`src/rtl/hyperram_bus_arbiter.sv`:
```
// Arbitrates the shared HyperRAM between the IR FPGA (writer) and the local burst
// reader, with guard windows at every hand-over, a CE-low watchdog and retry handling.
module hyperram_bus_arbiter #(
    parameter int unsigned GUARD_CYC      = 8,
    parameter int unsigned CE_MAX_CYC     = 96,
    parameter int unsigned BURST_BYTES    = 12,
    parameter int unsigned FRAME_BYTES    = 1032,
    parameter int unsigned WR_TIMEOUT_CYC = 576000000,
    parameter int unsigned MAX_RETRY      = 10
) (
    input  logic        clk_48MHz,
    input  logic        rst_n,
    input  logic        wr_req_i,
    input  logic        wr_done_i,
    output logic        owner_o,
    output logic        rd_start_o,
    output logic [31:0] rd_addr_o,
    input  logic        rd_done_i,
    input  logic        rd_ok_i,
    input  logic        ce_local_i,
    output logic        ce_abort_o,
    output logic        frame_done_o,
    output logic        busy_o,
    output logic [1:0]  err_o,
    output logic [2:0]  state_o
);
    typedef enum logic [2:0] {
        IDLE      = 3'd0,
        IR_OWN    = 3'd1,
        GUARD_LOC = 3'd2,
        RD_ISSUE  = 3'd3,
        RD_WAIT   = 3'd4,
        GUARD_IR  = 3'd5
    } state_t;

    localparam int GW = $clog2(GUARD_CYC + 1);
    localparam int CW = $clog2(CE_MAX_CYC + 1);
    localparam int TW = $clog2(WR_TIMEOUT_CYC + 1);
    localparam int RW = $clog2(MAX_RETRY + 1);
    localparam logic [GW-1:0] GUARD_LAST = GW'(GUARD_CYC - 1);
    localparam logic [CW-1:0] CE_LAST    = CW'(CE_MAX_CYC - 1);
    localparam logic [TW-1:0] TIMER_LAST = TW'(WR_TIMEOUT_CYC - 1);
    localparam logic [RW-1:0] RETRY_LAST = RW'(MAX_RETRY - 1);
    localparam logic [31:0]   BURST_STEP = 32'(BURST_BYTES);
    localparam logic [31:0]   FRAME_LIM  = 32'(FRAME_BYTES);

    state_t        state;
    logic          owner, rdStart, ceAbort, frameDone, pending, aborted;
    logic [31:0]   rdAddr;
    logic [1:0]    err;
    logic [GW-1:0] guardCnt;
    logic [CW-1:0] ceCnt;
    logic [TW-1:0] wrTimer;
    logic [RW-1:0] retryCnt;
    logic [2:0]    reqSync, doneSync;

    logic        reqEdge, doneEdge, abortNow, burstFailed, retryExhausted, advance, pendingNow;
    logic [31:0] nextAddr;

    // Two flops resolve metastability, the third holds the previous level for edge detection.
    always_ff @(posedge clk_48MHz or negedge rst_n) begin
        if (!rst_n) begin
            reqSync  <= '0;
            doneSync <= '0;
        end else begin
            reqSync  <= {reqSync[1:0], wr_req_i};
            doneSync <= {doneSync[1:0], wr_done_i};
        end
    end

    always_comb begin
        reqEdge        = reqSync[1] & ~reqSync[2];
        doneEdge       = doneSync[1] & ~doneSync[2];
        nextAddr       = rdAddr + BURST_STEP;
        abortNow       = (state == RD_WAIT) && !ce_local_i && !aborted && (ceCnt == CE_LAST);
        burstFailed    = !rd_ok_i || aborted || abortNow;
        retryExhausted = (retryCnt == RETRY_LAST);
        advance        = !burstFailed || retryExhausted;
        pendingNow     = pending || reqEdge;
    end

    // NOTE: sequential state uses non-blocking assignments so every register samples pre-edge values.
    always_ff @(posedge clk_48MHz or negedge rst_n) begin
        if (!rst_n) begin
            state     <= IDLE;
            owner     <= 1'b0;
            rdStart   <= 1'b0;
            rdAddr    <= '0;
            ceAbort   <= 1'b0;
            frameDone <= 1'b0;
            err       <= '0;
            pending   <= 1'b0;
            aborted   <= 1'b0;
            guardCnt  <= '0;
            ceCnt     <= '0;
            wrTimer   <= '0;
            retryCnt  <= '0;
        end else begin
            rdStart   <= 1'b0;
            ceAbort   <= 1'b0;
            frameDone <= 1'b0;
            unique case (state)
                IDLE: begin
                    if (reqEdge) begin
                        state   <= IR_OWN;
                        wrTimer <= '0;
                    end
                end
                IR_OWN: begin
                    if (doneEdge || wrTimer == TIMER_LAST) begin
                        if (!doneEdge) err[0] <= 1'b1;
                        state    <= GUARD_LOC;
                        guardCnt <= '0;
                        rdAddr   <= '0;
                        retryCnt <= '0;
                    end else begin
                        wrTimer <= wrTimer + TW'(1);
                    end
                end
                GUARD_LOC: begin
                    if (reqEdge) pending <= 1'b1;
                    if (guardCnt == GUARD_LAST) begin
                        owner   <= 1'b1;
                        rdStart <= 1'b1;
                        state   <= RD_ISSUE;
                    end else begin
                        guardCnt <= guardCnt + GW'(1);
                    end
                end
                RD_ISSUE: begin
                    if (reqEdge) pending <= 1'b1;
                    ceCnt   <= '0;
                    aborted <= 1'b0;
                    state   <= RD_WAIT;
                end
                RD_WAIT: begin
                    if (reqEdge) pending <= 1'b1;
                    // The watchdog fires once per burst; the reader still owes us rd_done_i.
                    if (!ce_local_i) begin
                        if (abortNow) begin
                            ceAbort <= 1'b1;
                            aborted <= 1'b1;
                        end else if (ceCnt != CE_LAST) begin
                            ceCnt <= ceCnt + CW'(1);
                        end
                    end else begin
                        ceCnt <= '0;
                    end
                    if (rd_done_i) begin
                        retryCnt <= advance ? '0 : retryCnt + RW'(1);
                        if (burstFailed && retryExhausted) err[1] <= 1'b1;
                        if (pendingNow) begin
                            state    <= GUARD_IR;
                            guardCnt <= '0;
                        end else if (advance && nextAddr >= FRAME_LIM) begin
                            frameDone <= 1'b1;
                            state     <= GUARD_IR;
                            guardCnt  <= '0;
                        end else begin
                            if (advance) rdAddr <= nextAddr;
                            rdStart <= 1'b1;
                            state   <= RD_ISSUE;
                        end
                    end
                end
                GUARD_IR: begin
                    // A request arriving during the hand-back is kept rather than dropped.
                    if (reqEdge) pending <= 1'b1;
                    if (guardCnt == GUARD_LAST) begin
                        owner <= 1'b0;
                        if (pendingNow) begin
                            pending <= 1'b0;
                            wrTimer <= '0;
                            state   <= IR_OWN;
                        end else begin
                            state <= IDLE;
                        end
                    end else begin
                        guardCnt <= guardCnt + GW'(1);
                    end
                end
                default: state <= IDLE;
            endcase
        end
    end

    assign owner_o      = owner;
    assign rd_start_o   = rdStart;
    assign rd_addr_o    = rdAddr;
    assign ce_abort_o   = ceAbort;
    assign frame_done_o = frameDone;
    assign err_o        = err;
    assign state_o      = state;
    assign busy_o       = (state != IDLE);
endmodule

```
`config.mk`:
```
export PLATFORM = ihp-sg13g2
export DESIGN_NAME = hyperram_bus_arbiter
export DESIGN_NICKNAME = d
export VERILOG_FILES = /design/src/rtl/hyperram_bus_arbiter.sv
export SDC_FILE = /design/constraint.sdc
export NUM_CORES = 1
export LEC_CHECK = 0
export ABC_AREA = 1
export BUFFER_PORTS_ARGS = -buffer_cell sg13g2_buf_1
export CAP_MARGIN = 20
export CORE_AREA = 22 22 135 149
export DETAILED_ROUTE_END_ITERATION = 8
export DIE_AREA = 0 0 157 171
export PLACE_DENSITY = 0.89
export SLEW_MARGIN = 10
export SYNTH_ARGS = -nofsm -noshare
export SYNTH_HDL_FRONTEND = slang
export SYNTH_SLANG_ARGS = --single-unit
```
`constraint.sdc`:
```
create_clock -name clk_48MHz -period 5.1 [get_ports clk_48MHz]
set_input_delay 0.51 -clock clk_48MHz [delete_from_list [all_inputs] [get_ports clk_48MHz]]
set_output_delay 0.51 -clock clk_48MHz [all_outputs]
set_load 0.01 [all_outputs]
```
==> results of run 1 <==
-- registers in the layout (all words and copies together) (netlist names), 2 cells and up --
| signal | count |
|---|---|
| state_o | 3 |
| retryCnt | 4 |
| guardCnt | 4 |
| rd_addr_o | 30 |
| err_o | 2 |
| reqSync | 3 |
| ceCnt | 7 |
| doneSync | 3 |
| wrTimer | 30 |
-- through the flow --
step | instance area (sq um) | util | hold slack, ns | instances | worst slack, ns
after CTS | 9300 | 0.661 | 0.198 | 658 | 2.00
after detailed placement | 8890 | 0.632 | 0.188 | 637 | 2.03
after global routing | 9300 | 0.661 | 0.207 | 658 | 1.63
after floorplan | 8590 | - | 0.184 | 581 | 2.76
final | 9300 | 0.661 | 0.197 | 658 | 1.98
after global placement | 8890 | 0.632 | 0.186 | 637 | 2.20
-- cells by family after synthesis --
family	count (synthesis)
buffers and inverters	95
xor gates and xnor gates	6
DFF	92
AOI/OAI and AO/OA	41
other	1
and+or+nand+nor	345
-- per-layer routing --
metal / routed length, um / GRT usage
Metal5: 0 / 0
Metal3: 5670 / 0.108
Metal2: 8000 / 0.208
Metal4: 549 / 0.00104
-- power groups by stage --
stage                     registers (mW)  logic, mW  clock network [mW]
after detailed placement            1.13      0.409                   0
final                               1.12      0.413               0.412
after CTS                           1.12      0.411               0.421
after floorplan                     1.13      0.343                   0
after global placement              1.13      0.395                   0
after global routing                1.13      0.464               0.446
-- cells in the mapped netlist, drive strengths merged --
master / number / area, sq um
a21oi: 18 / 163
nor2: 107 / 849
or4: 1 / 14.5
nand2: 109 / 816
inv: 82 / 461
nor3: 48 / 479
nand3: 39 / 354
or3: 1 / 12.7
and2: 3 / 27.2
nor2b: 12 / 123
nand4: 12 / 131
and3: 1 / 12.7
nor4: 3 / 32.7
nand2b: 7 / 63.5
xor2: 1 / 14.5
buf: 13 / 196
a22oi: 4 / 43.4
tielo: 1 / 7.26
dfrbpq: 92 / 4510
o21ai: 19 / 172
xnor2: 5 / 72.6
nand3b: 2 / 25.4
-- cell usage in the layout (no fill, tap or decap) --
master,Yosys,final
nor4_1,3,3
buf_4,1,1
nor2_1,87,87
xor2_1,1,1
nor2b_1,8,8
buf_8,1,16
nor2_2,20,20
a21oi_1,18,18
inv_8,1,1
nand2_1,102,102
and3_1,1,1
or4_1,1,1
nand3_1,39,39
nand4_1,12,12
xnor2_1,5,5
nor2b_2,4,4
nand3b_1,2,2
inv_2,1,1
nand2b_1,7,7
nor3_2,6,6
tielo,1,2
nor3_1,42,42
or3_1,1,1
o21ai_1,19,19
dfrbpq_1,92,92
nand2_2,7,7
inv_1,80,84
and2_1,3,3
a22oi_1,4,4
buf_1,8,69
-- cell type report --
| class | count | area [sq um] | area share |
|---|---|---|---|
| clock inverter | 4 | 21.8 | 0.00234 |
| timing repair buffer | 69 | 501 | 0.0538 |
| clock buffer | 17 | 392 | 0.0421 |
| tie | 2 | 14.5 | 0.00156 |
| inverter | 82 | 461 | 0.0495 |
| multi-input combinational | 392 | 3410 | 0.366 |
| sequential | 92 | 4510 | 0.484 |
-- worst min-delay path by stage --
stage	from	to	cells after the start	slack [ns]
finish	reqSync[0]	reqSync[1]	0	0.20
global route	doneSync[0]	doneSync[1]	0	0.21
CTS	doneSync[0]	doneSync[1]	0	0.20
detailed placement	doneSync[0]	doneSync[1]	0	0.19
global placement	doneSync[0]	doneSync[1]	0	0.19
floorplan	doneSync[0]	doneSync[1]	0	0.18
-- worst reg2reg max path: cells and delay by family, from the launching register on --
family | cells | stage delay (ns)
buffers and inverters | 3 | 0.52
flip-flops | 1 | 0.22
AND/OR/NAND/NOR | 18 | 2.26
==> summary.txt, run 1 <==
Final layout
  – Share of layout cells above drive strength 1: 0.0851
  – Nets: 663
  – Synth-to-layout area growth: 8.46%
  – Filler instances: 688
  – # diodes: 0

Route
  – Routed wire length: 14200 um
  – DR vias: 3929
  – WL/cell: 21.6 um
  – DRC viols: 0
  – Antenna Nets Post-Route: 0
  – First-pass DRT Iterations: 4
  – Iter 0 DRT Violations: 218
  – Drt via density: 5.97

Critical path
  – Slowest stage delay, CP: 0.27 ns
  – Reg2reg start: rd_addr_o[2]
  – Max FO, Critical Path: 8
  – Buf+Inv Stages, Crit Path: 3
  – Family with the most delay on the worst path: simple AND/OR/NAND/NOR gates
  – Critical path launch point type: flop
  – CP dominant cell by count: nand2_2
  – Crit path max-delay cell type: nand4_1
  – R2R Setup Slk: 1.98 ns
  – Critical path depth: 21
  – CP endpoint kind: flop
  – Crit path DAT: 3.34 ns
  – R2R depth: 21
  – Critical-path cell list: nor2_2, nor3_2, nand4_1, nor3_2, nand4_1, nor3_2, nand4_1, nor3_2, nand4_1, nand2_1, nand2_2, nor2_2, nand2_2, nand2_2, nand2_2, nand2_2, nand2_2, inv_8, buf_1, buf_1, nor2_2
  – Critical R2R Capture: rd_addr_o[24]
  – Worst Setup SP: rd_addr_o[2]
  – Critical Path Sink: rd_addr_o[24]
  – Setup Crit Path Kind: flop to flop
  – CP Data Required Time: 5.32 ns

Clock tree
  – Post-CTS Hold Fix Bufs: 0
  – # H-tree levels: 4
  – CTS Buf Count: 17
  – Root buffer cell: buf_4
  – CTS sink count: 92
  – Post-cts sizing count: 0
  – Clk slew on worst S/H paths: 0.03 ns
  – TritonCTS clock tree: done
  – Clock Tree Buf Depth: 2
  – Post-CTS Setup Bufs: 0
  – Later-pin clock latency in the skew report: 0.34 ns

STA
  – Clock Skew: 0.00410 ns
  – Setup tns final: 0 ns
  – Final setup fails: 0
  – Max-fanout violation count: 1
  – Tcrit/Tclk final: 0.612
  – RSZ-0062 raised after global routing: no
  – Worst slew margin: 0.801
  – Final Critical Period: 3.12 ns
  – Max Freq: 320 MHz
  – Slew @ Worst Pin: 0.500 ns
  – Max-slew violation count: 0
  – Final hold vios: 0

GRT
  – Pin count of the biggest net entering global routing: 17
  – Overflow after GRT: 0
  – GRT Resource Usage Total: 0.0761
  – Initial antenna violation count: 0
  – First-pass GRT wire length: 23500 um
  – Vias in the first global route: 3890

Logic synthesis
  – Sequential share of the synthesized area: 0.525
  – Post-synthesis xor/xnor area fraction: 0.0102
  – Post-synthesis compound-gate area fraction: 0.0442
  – Synth warn: 1
  – Post-Syn Instances: 580
  – Library cells used by synthesis: 32
  – Syn_area_per_cell: 14.8 sq um
  – Post-synthesis simple-gate area fraction: 0.343
  – Largest family of logic cells by synthesized area: simple AND/OR/NAND/NOR gates
  – #FFs+latches synth: 92
  – Mux cell area share after synthesis: 0
  – Synth Cell Area: 8580 sq um

Die
  – Die Area: 26800 sq um
  – I/O pin count: 49
  – Rows: 33
  – Die Ht: 171 um
  – Starting Density: 0.610
  – Die Width: 157 um
  – # Taps: 0
  – Core footprint: 14100 sq um

Power and ir drop
  – Peak VDD IR: 0.00424 V
  – Clock share of power: 0.212
  – Cell internal pwr: 1.44 mW
  – Total power: 1.95 mW
  – Flop pwr share: 0.576
  – Switching share of power: 0.259
  – PwrDens: 209 nW/um^2
  – Leakage power: 343 nW
  – P_sw: 503 uW
  – Combinational fraction of design power: 0.212

Run status
  – Violated checks: fanout limit
  – Status: complete, but fails checks

Hold path
  – Hold Crit Class: flop to flop

Placement
  – Port Buf Inserts: 46
  – DP Wirelength: 11100 um
  – RePlAce Congestion: 0.515

Job
  – Max_cap viols: 0
Power figures use the tool's default switching activity.
==> run 2, diff against run 1 <==
--- a/config.mk
+++ b/config.mk
@@ -8,10 +8,10 @@
 export ABC_AREA = 1
 export BUFFER_PORTS_ARGS = -buffer_cell sg13g2_buf_1
 export CAP_MARGIN = 20
-export CORE_AREA = 22 22 135 149
+export CORE_AREA = 22 22 145 160
 export DETAILED_ROUTE_END_ITERATION = 8
-export DIE_AREA = 0 0 157 171
-export PLACE_DENSITY = 0.89
+export DIE_AREA = 0 0 167 182
+export PLACE_DENSITY = 0.81
 export SLEW_MARGIN = 10
 export SYNTH_ARGS = -nofsm -noshare
 export SYNTH_HDL_FRONTEND = slang
==> constraint.sdc (replaced) <==
create_clock -name clk_48MHz -period 2.8 [get_ports clk_48MHz]
set_input_delay 0.28 -clock clk_48MHz [delete_from_list [all_inputs] [get_ports clk_48MHz]]
set_output_delay 0.28 -clock clk_48MHz [all_outputs]
set_load 0.01 [all_outputs]
==> run 2 against run 1 <==
  * The run still ends with fanout limit unresolved
  * Combinational power up 97%
  * Design area rose by 3.1%
  * Maximum frequency is 16% higher
  * Via count up 3.0%
  * Total power grew 86%
  * Non-clock buffer count grew 25
  * Die area up 13%
  * Critical endpoint is now rd_addr_o[16]
  * Largest power group unchanged
==> summary.txt, run 2 (synthesis gave the netlist of run 1 again) <==
Run status
  – Status: complete, but fails checks
  – Violated checks: fanout limit

Clock tree
  – # H-tree levels: 4
  – CTS Buf Count: 17
  – Root buffer cell: buf_4
  – Later-pin clock latency in the skew report: 0.34 ns
  – TritonCTS clock tree: done
  – Clock Tree Buf Depth: 2
  – Clk slew on worst S/H paths: 0.03 ns
  – CTS sink count: 92

Power and ir drop
  – Leakage power: 486 nW
  – PwrDens: 378 nW/um^2
  – Cell internal pwr: 2.67 mW
  – Combinational fraction of design power: 0.225
  – Switching share of power: 0.261
  – P_sw: 947 uW
  – Flop pwr share: 0.566
  – Peak VDD IR: 0.00389 V
  – Clock share of power: 0.209
  – Total power: 3.62 mW

Critical path
  – CP endpoint kind: flop
  – Max FO, Critical Path: 8
  – Crit path max-delay cell type: dfrbpq_2
  – Slowest stage delay, CP: 0.21 ns
  – Critical path launch point type: flop
  – CP dominant cell by count: nand2_2
  – CP Data Required Time: 3.02 ns
  – Setup Crit Path Kind: flop to flop
  – R2R Setup Slk: 0.11 ns
  – Crit path DAT: 2.91 ns
  – R2R depth: 21
  – Critical-path cell list: nor2_2, nor3_2, nand4_1, nor3_2, nand4_1, nor3_2, nand4_1, nor3_2, buf_2, nand3_1, nand2_1, nand3_1, nor2_2, nand2_2, nand2_2, nand2_2, nand2_2, nand2_2, inv_8, buf_4, nor2_2

Die
  – Die Ht: 182 um
  – Die Width: 167 um
  – # Taps: 0
  – I/O pin count: 49
  – Die Area: 30400 sq um
  – Starting Density: 0.513
  – Core footprint: 16700 sq um
  – Rows: 36

Route
  – Metal2 wire length: 8010 um
  – Metal4 Wirelength: 627 um
  – Routed Metal3 length: 6180 um
  – Routed wire length: 14800 um
  – Iter 0 DRT Violations: 228
  – DR vias: 4046
  – First-pass DRT Iterations: 5
  – Drt via density: 5.92
  – WL/cell: 21.7 um
  – DRC viols: 0
  – Antenna Nets Post-Route: 0

Final layout
  – Share of layout cells above drive strength 1: 0.105
  – Most common cell after layout, fill and taps aside: nand2_1
  – Nets: 688
  – # diodes: 0
  – Filler instances: 921
  – Synth-to-layout area growth: 11.8%
  – Final Util: 0.574
  – Commonest non-fill, non-tap cells in the layout: nand2_1, dfrbpq_1, buf_1, nor2_1, inv_1

GRT
  – Vias in the first global route: 3849
  – Initial antenna violation count: 0
  – First-pass GRT wire length: 23500 um
  – GRT Resource Usage Total: 0.0660
  – Overflow after GRT: 0
  – Pin count of the biggest net entering global routing: 17

Placement
  – Port Buf Inserts: 46
  – DP Wirelength: 11400 um
  – RePlAce Congestion: 0.509

Hold path
  – Worst hold path cell count: 0
  – Hold Crit Class: flop to flop

STA
  – Final hold vios: 0
  – Final Critical Period: 2.69 ns
  – Final setup fails: 0
  – Tcrit/Tclk final: 0.960
  – Max-fanout violation count: 1
  – Slew @ Worst Pin: 0.280 ns
  – Max-slew violation count: 0
  – Worst slew margin: 0.888
  – Clock Skew: 0.00640 ns
  – Max Freq: 372 MHz

Job
  – Max_cap viols: 0
[run 2: changes by cell type in the layout (fill, tap and decap cells not counted), moves of 2 or more]
cell           delta
buf_1            +18
dfrbpq_1          -3
dfrbpq_2          +3
nand2_1           -3
nand2_2           +3
nor3_1            -3
nor3_2            +3
buf_2             +2
buf_8             +2
dlygate4sd3_1     +2
[run 2: metal layers]
metal | part of all wire | global-route usage
Metal3 | 0.42 | 0.0972
Metal2 | 0.54 | 0.176
Metal5 | 0.00074 | 0
Metal4 | 0.042 | 0.000893
[run 2: final cells by class]
cell class                 instances  area [sq um]  area share
tie                                2          14.5     0.00151
clock buffer                      17           392      0.0409
multi-input combinational        392          3440       0.359
sequential                        92          4510       0.470
inverter                          82           463      0.0482
clock inverter                     4          21.8     0.00227
timing repair buffer              94           744      0.0776
[run 2: through the flow]
stage	area [sq um]	hold WS [ns]	std cells	setup TNS, ns	setup slack, ns
detailed placement	8920	0.186	640	-0.0246	-0.0246
CTS	9360	0.0178	664	0	0.0175
floorplan	8590	0.184	581	0	0.464
finish	9590	0.194	683	0	0.111
global route	9590	0.167	683	-2.26	-0.102
global placement	8920	0.185	640	0	0.235
[run 2: worst max-delay path: cells and delay by family (launching register included)]
kind                   cells  cell delay [ns]
AND/OR/NAND/NOR           18             2.03
buffers and inverters      3             0.32
flip-flops                 1             0.21
[run 2: power groups by stage]
stage | sequential [mW] | clock (mW) | combinational, mW
3_3_place_gp | 2.06 | 0 | 0.730
3_5_place_dp | 2.07 | 0 | 0.758
5_1_grt | 2.06 | 0.823 | 0.907
4_1_cts | 2.05 | 0.776 | 0.761
6_report | 2.05 | 0.758 | 0.815
2_1_floorplan | 2.06 | 0 | 0.624
[run 2: worst paths after layout]
kind	startpoint	end
setup reg to reg	rd_addr_o[3]	rd_addr_o[16]
setup / recovery	rd_addr_o[3]	rd_addr_o[16]
min in group asynchronous	rst_n	rd_addr_o[27]
hold reg to reg	doneSync[0]	doneSync[1]
max in group asynchronous	rst_n	state_o[0]
hold / removal	doneSync[0]	doneSync[1]
[run 2: timing repair]
item                                    in CTS  in global routing
endpoints found under the setup margin       8                 37
pin swaps                                    2                 13
hold buffers                                 1                  1
setup buffers                                2                 18
endpoints found under the hold margin        1                  1
gates resized for setup                      0                 18
==> run 3, diff against run 2 <==
--- a/config.mk
+++ b/config.mk
@@ -5,13 +5,13 @@
 export SDC_FILE = /design/constraint.sdc
 export NUM_CORES = 1
 export LEC_CHECK = 0
-export ABC_AREA = 1
 export BUFFER_PORTS_ARGS = -buffer_cell sg13g2_buf_1
 export CAP_MARGIN = 20
-export CORE_AREA = 22 22 145 160
+export CORE_AREA = 22 22 135 150
 export DETAILED_ROUTE_END_ITERATION = 8
-export DIE_AREA = 0 0 167 182
-export PLACE_DENSITY = 0.81
+export DIE_AREA = 0 0 157 172
+export PLACE_DENSITY = 0.9
+export SETUP_SLACK_MARGIN = 0.1
 export SLEW_MARGIN = 10
 export SYNTH_ARGS = -nofsm -noshare
 export SYNTH_HDL_FRONTEND = slang
==> constraint.sdc (replaced) <==
create_clock -name clk_48MHz -period 3.1 [get_ports clk_48MHz]
set_input_delay 0.31 -clock clk_48MHz [delete_from_list [all_inputs] [get_ports clk_48MHz]]
set_output_delay 0.31 -clock clk_48MHz [all_outputs]
set_load 0.01 [all_outputs]
==> run 3 against run 2 <==
  * Clock power down 11%
  * Sequential share of layout area up 1.1 points
  * Combinational power down 18%
  * Clock skew up 0.0043 ns
  * The run still ends with fanout limit unresolved
  * Core utilization up 9.2 points
  * Largest power group unchanged
  * Die area down 11%
  * Via count up 0.94%
  * Setup slack better by 0.78 ns
==> summary.txt, run 3 <==
Logic synthesis
  – Sequential share of the synthesized area: 0.519
  – Syn_area_per_cell: 16.5 sq um
  – Post-Syn Instances: 527
  – Count leader, synth: dfrbpq_1
  – Library cells used by synthesis: 32
  – Top cells by instance count after synthesis: dfrbpq_1, o21ai_1, nor2_1
  – Yosys top cell area share: 0.519
  – Top FF cell, synth: dfrbpq_1
  – #FFs+latches synth: 92
  – Synth Cell Area: 8680 sq um
  – Most area-consuming cells after synthesis: dfrbpq_1, o21ai_1, nor2_1, a21oi_1, and2_1
  – Synth warn: 1
  – Area leader, netlist: dfrbpq_1

Die
  – I/O pin count: 49
  – Die Width: 157 um
  – Starting Density: 0.617
  – Die Area: 27000 sq um
  – # Taps: 0
  – Die Ht: 172 um
  – Rows: 33
  – Core footprint: 14100 sq um

Placement
  – Placement Setup Slack: 0.940 ns
  – RePlAce Congestion: 0.493
  – Port Buf Inserts: 46
  – DP Wirelength: 11600 um

STA
  – Clock Skew: 0.0107 ns
  – Final Critical Period: 2.21 ns
  – Worst slew margin: 0.837
  – Tcrit/Tclk final: 0.711
  – RSZ-0062 raised after global routing: no
  – Final hold vios: 0
  – Max Freq: 453 MHz
  – Final setup fails: 0
  – Setup ws final: 0.895 ns
  – Slew @ Worst Pin: 0.410 ns
  – Max-fanout violation count: 1
  – Max-slew violation count: 0
  – Setup tns final: 0 ns

Critical path
  – CP Data Required Time: 3.32 ns
  – Critical path launch point type: flop
  – Max FO, Critical Path: 8
  – Slowest stage delay, CP: 0.32 ns
  – Worst Setup SP: wrTimer[0]
  – Crit path max-delay cell type: or4_1
  – Family with the most delay on the worst path: simple AND/OR/NAND/NOR gates
  – Crit path DAT: 2.42 ns
  – Setup Crit Path Kind: flop to flop
  – Reg2reg start: wrTimer[0]
  – Buf+Inv Stages, Crit Path: 2
  – Critical-path cell list: nand4_1, or4_1, or4_1, a221oi_1, o21ai_1, buf_1, buf_1, and2_1
  – CP endpoint kind: flop

Power and ir drop
  – Clock share of power: 0.211
  – Cell internal pwr: 2.40 mW
  – Combinational fraction of design power: 0.208
  – Flop pwr share: 0.581
  – P_sw: 799 uW
  – PwrDens: 342 nW/um^2
  – Switching share of power: 0.250
  – Leakage power: 343 nW
  – Peak VDD IR: 0.00704 V

Route
  – Iter 0 DRT Violations: 248
  – DRC viols: 0
  – Antenna Nets Post-Route: 0
  – Drt via density: 6.85
  – DR vias: 4084
  – WL/cell: 25.4 um
  – First-pass DRT Iterations: 4
  – Routed wire length: 15100 um

GRT
  – Metal2 Use GR: 0.213
  – Pin count of the biggest net entering global routing: 17
  – Overflow after GRT: 0
  – Initial antenna violation count: 0
  – Metal3 Usage GRT: 0.108
  – Vias in the first global route: 3954
  – Top Usage Layer GRT: Metal2
  – First-pass GRT wire length: 24400 um
  – GRT Resource Usage Total: 0.0775
  – Metal4 usage: 0.00209

Final layout
  – Filler instances: 677
  – Share of layout cells above drive strength 1: 0.0319
  – Synth-to-layout area growth: 7.88%
  – Nets: 601
  – Most common cell after layout, fill and taps aside: dfrbpq_1
  – Commonest non-fill, non-tap cells in the layout: dfrbpq_1, buf_1, o21ai_1, nor2_1, nand2_1
  – # diodes: 0
  – Final Util: 0.666

Clock tree
  – Root buffer cell: buf_4
  – Post-CTS Hold Fix Bufs: 0
  – Clock Tree Buf Depth: 2
  – CTS sink count: 92
  – TritonCTS clock tree: done
  – Later-pin clock latency in the skew report: 0.34 ns
  – CTS Buf Count: 17
  – Post-CTS Setup Bufs: 0
  – Post-cts sizing count: 0
  – # H-tree levels: 4
  – Clk slew on worst S/H paths: 0.03 ns

Hold path
  – Hold Crit Class: primary input to flop
  – Min-Delay Startpoint: wr_done_i

Job
  – Max_cap viols: 0

Run status
  – Status: complete, but fails checks
  – Violated checks: fanout limit
[run 3: cell types whose count changed after synthesis, sizes merged, moves of 14 or more]
cell   delta
nand3    -14
buf      +20
o21ai    +30
and2     +26
nand2    -76
inv      -58
nor3     -32
nor2     -59
[run 3: worst reg2reg max path: cells and delay by family, from the launching register on]
kind,cells,stage delay [ns]
buffers and inverters,2,0.37
AO/OA/AOI/OAI,2,0.61
flip-flops,1,0.24
AND/OR/NAND/NOR,4,0.87
[run 3: power groups by stage]
stage          Clock, mW  Combinational, mW  Sequential (mW)
6_report           0.674              0.666             1.86
5_1_grt            0.727              0.741             1.87
4_1_cts            0.687              0.660             1.86
3_5_place_dp           0              0.656             1.87
3_3_place_gp           0              0.627             1.86
2_1_floorplan          0              0.551             1.85
[run 3: path summary, 6_finish.rpt]
check | endpoint | slack (ns) | cells past startpoint
max reg2reg | rd_addr_o[25] | 0.89 | 8
min in group asynchronous | doneSync[1] | 0.25 | 1
max | rd_addr_o[25] | 0.89 | 8
max in group asynchronous | rd_addr_o[18] | 1.98 | 5
min | doneSync[0] | 0.06 | 1
min reg2reg | reqSync[1] | 0.19 | 0
[run 3: final cells by class]
class	count	area, sq um	area share
Sequential cell	92	4510	0.481
Multi-Input combinational cell	377	3720	0.397
Timing Repair Buffer	80	581	0.0620
Clock buffer	17	392	0.0419
Inverter	24	131	0.0140
Clock inverter	4	21.8	0.00233
Tie cell	2	14.5	0.00155
[run 3: cells by family (layout without fill, tap and decap cells)]
logic type	count (synthesis)	in the layout	synth area share
AO/OA/AOI/OAI	107	107	0.122
XOR/XNOR	13	13	0.0217
buffers and inverters	57	125	0.0516
flip-flops	92	92	0.519
multiplexers	7	7	0.0146
other	1	2	0.000836
AND/OR/NAND/NOR	250	250	0.270
[run 3: layer usage]
metal	vias to the layer above	wire length, um
Metal1	2057	-
Metal2	1887	8260
Metal3	140	6110
Metal4	0	740
Metal5	-	0
[run 3: per-stage QoR]
stage	area, sq um	total power [mW]	std cells	hold WS [ns]
floorplan	8690	2.40	528	0.184
global placement	8950	2.49	575	0.184
detailed placement	8950	2.53	575	0.186
CTS	9360	3.20	596	0.0445
global route	9360	3.34	596	0.0311
finish	9360	3.20	596	0.0580
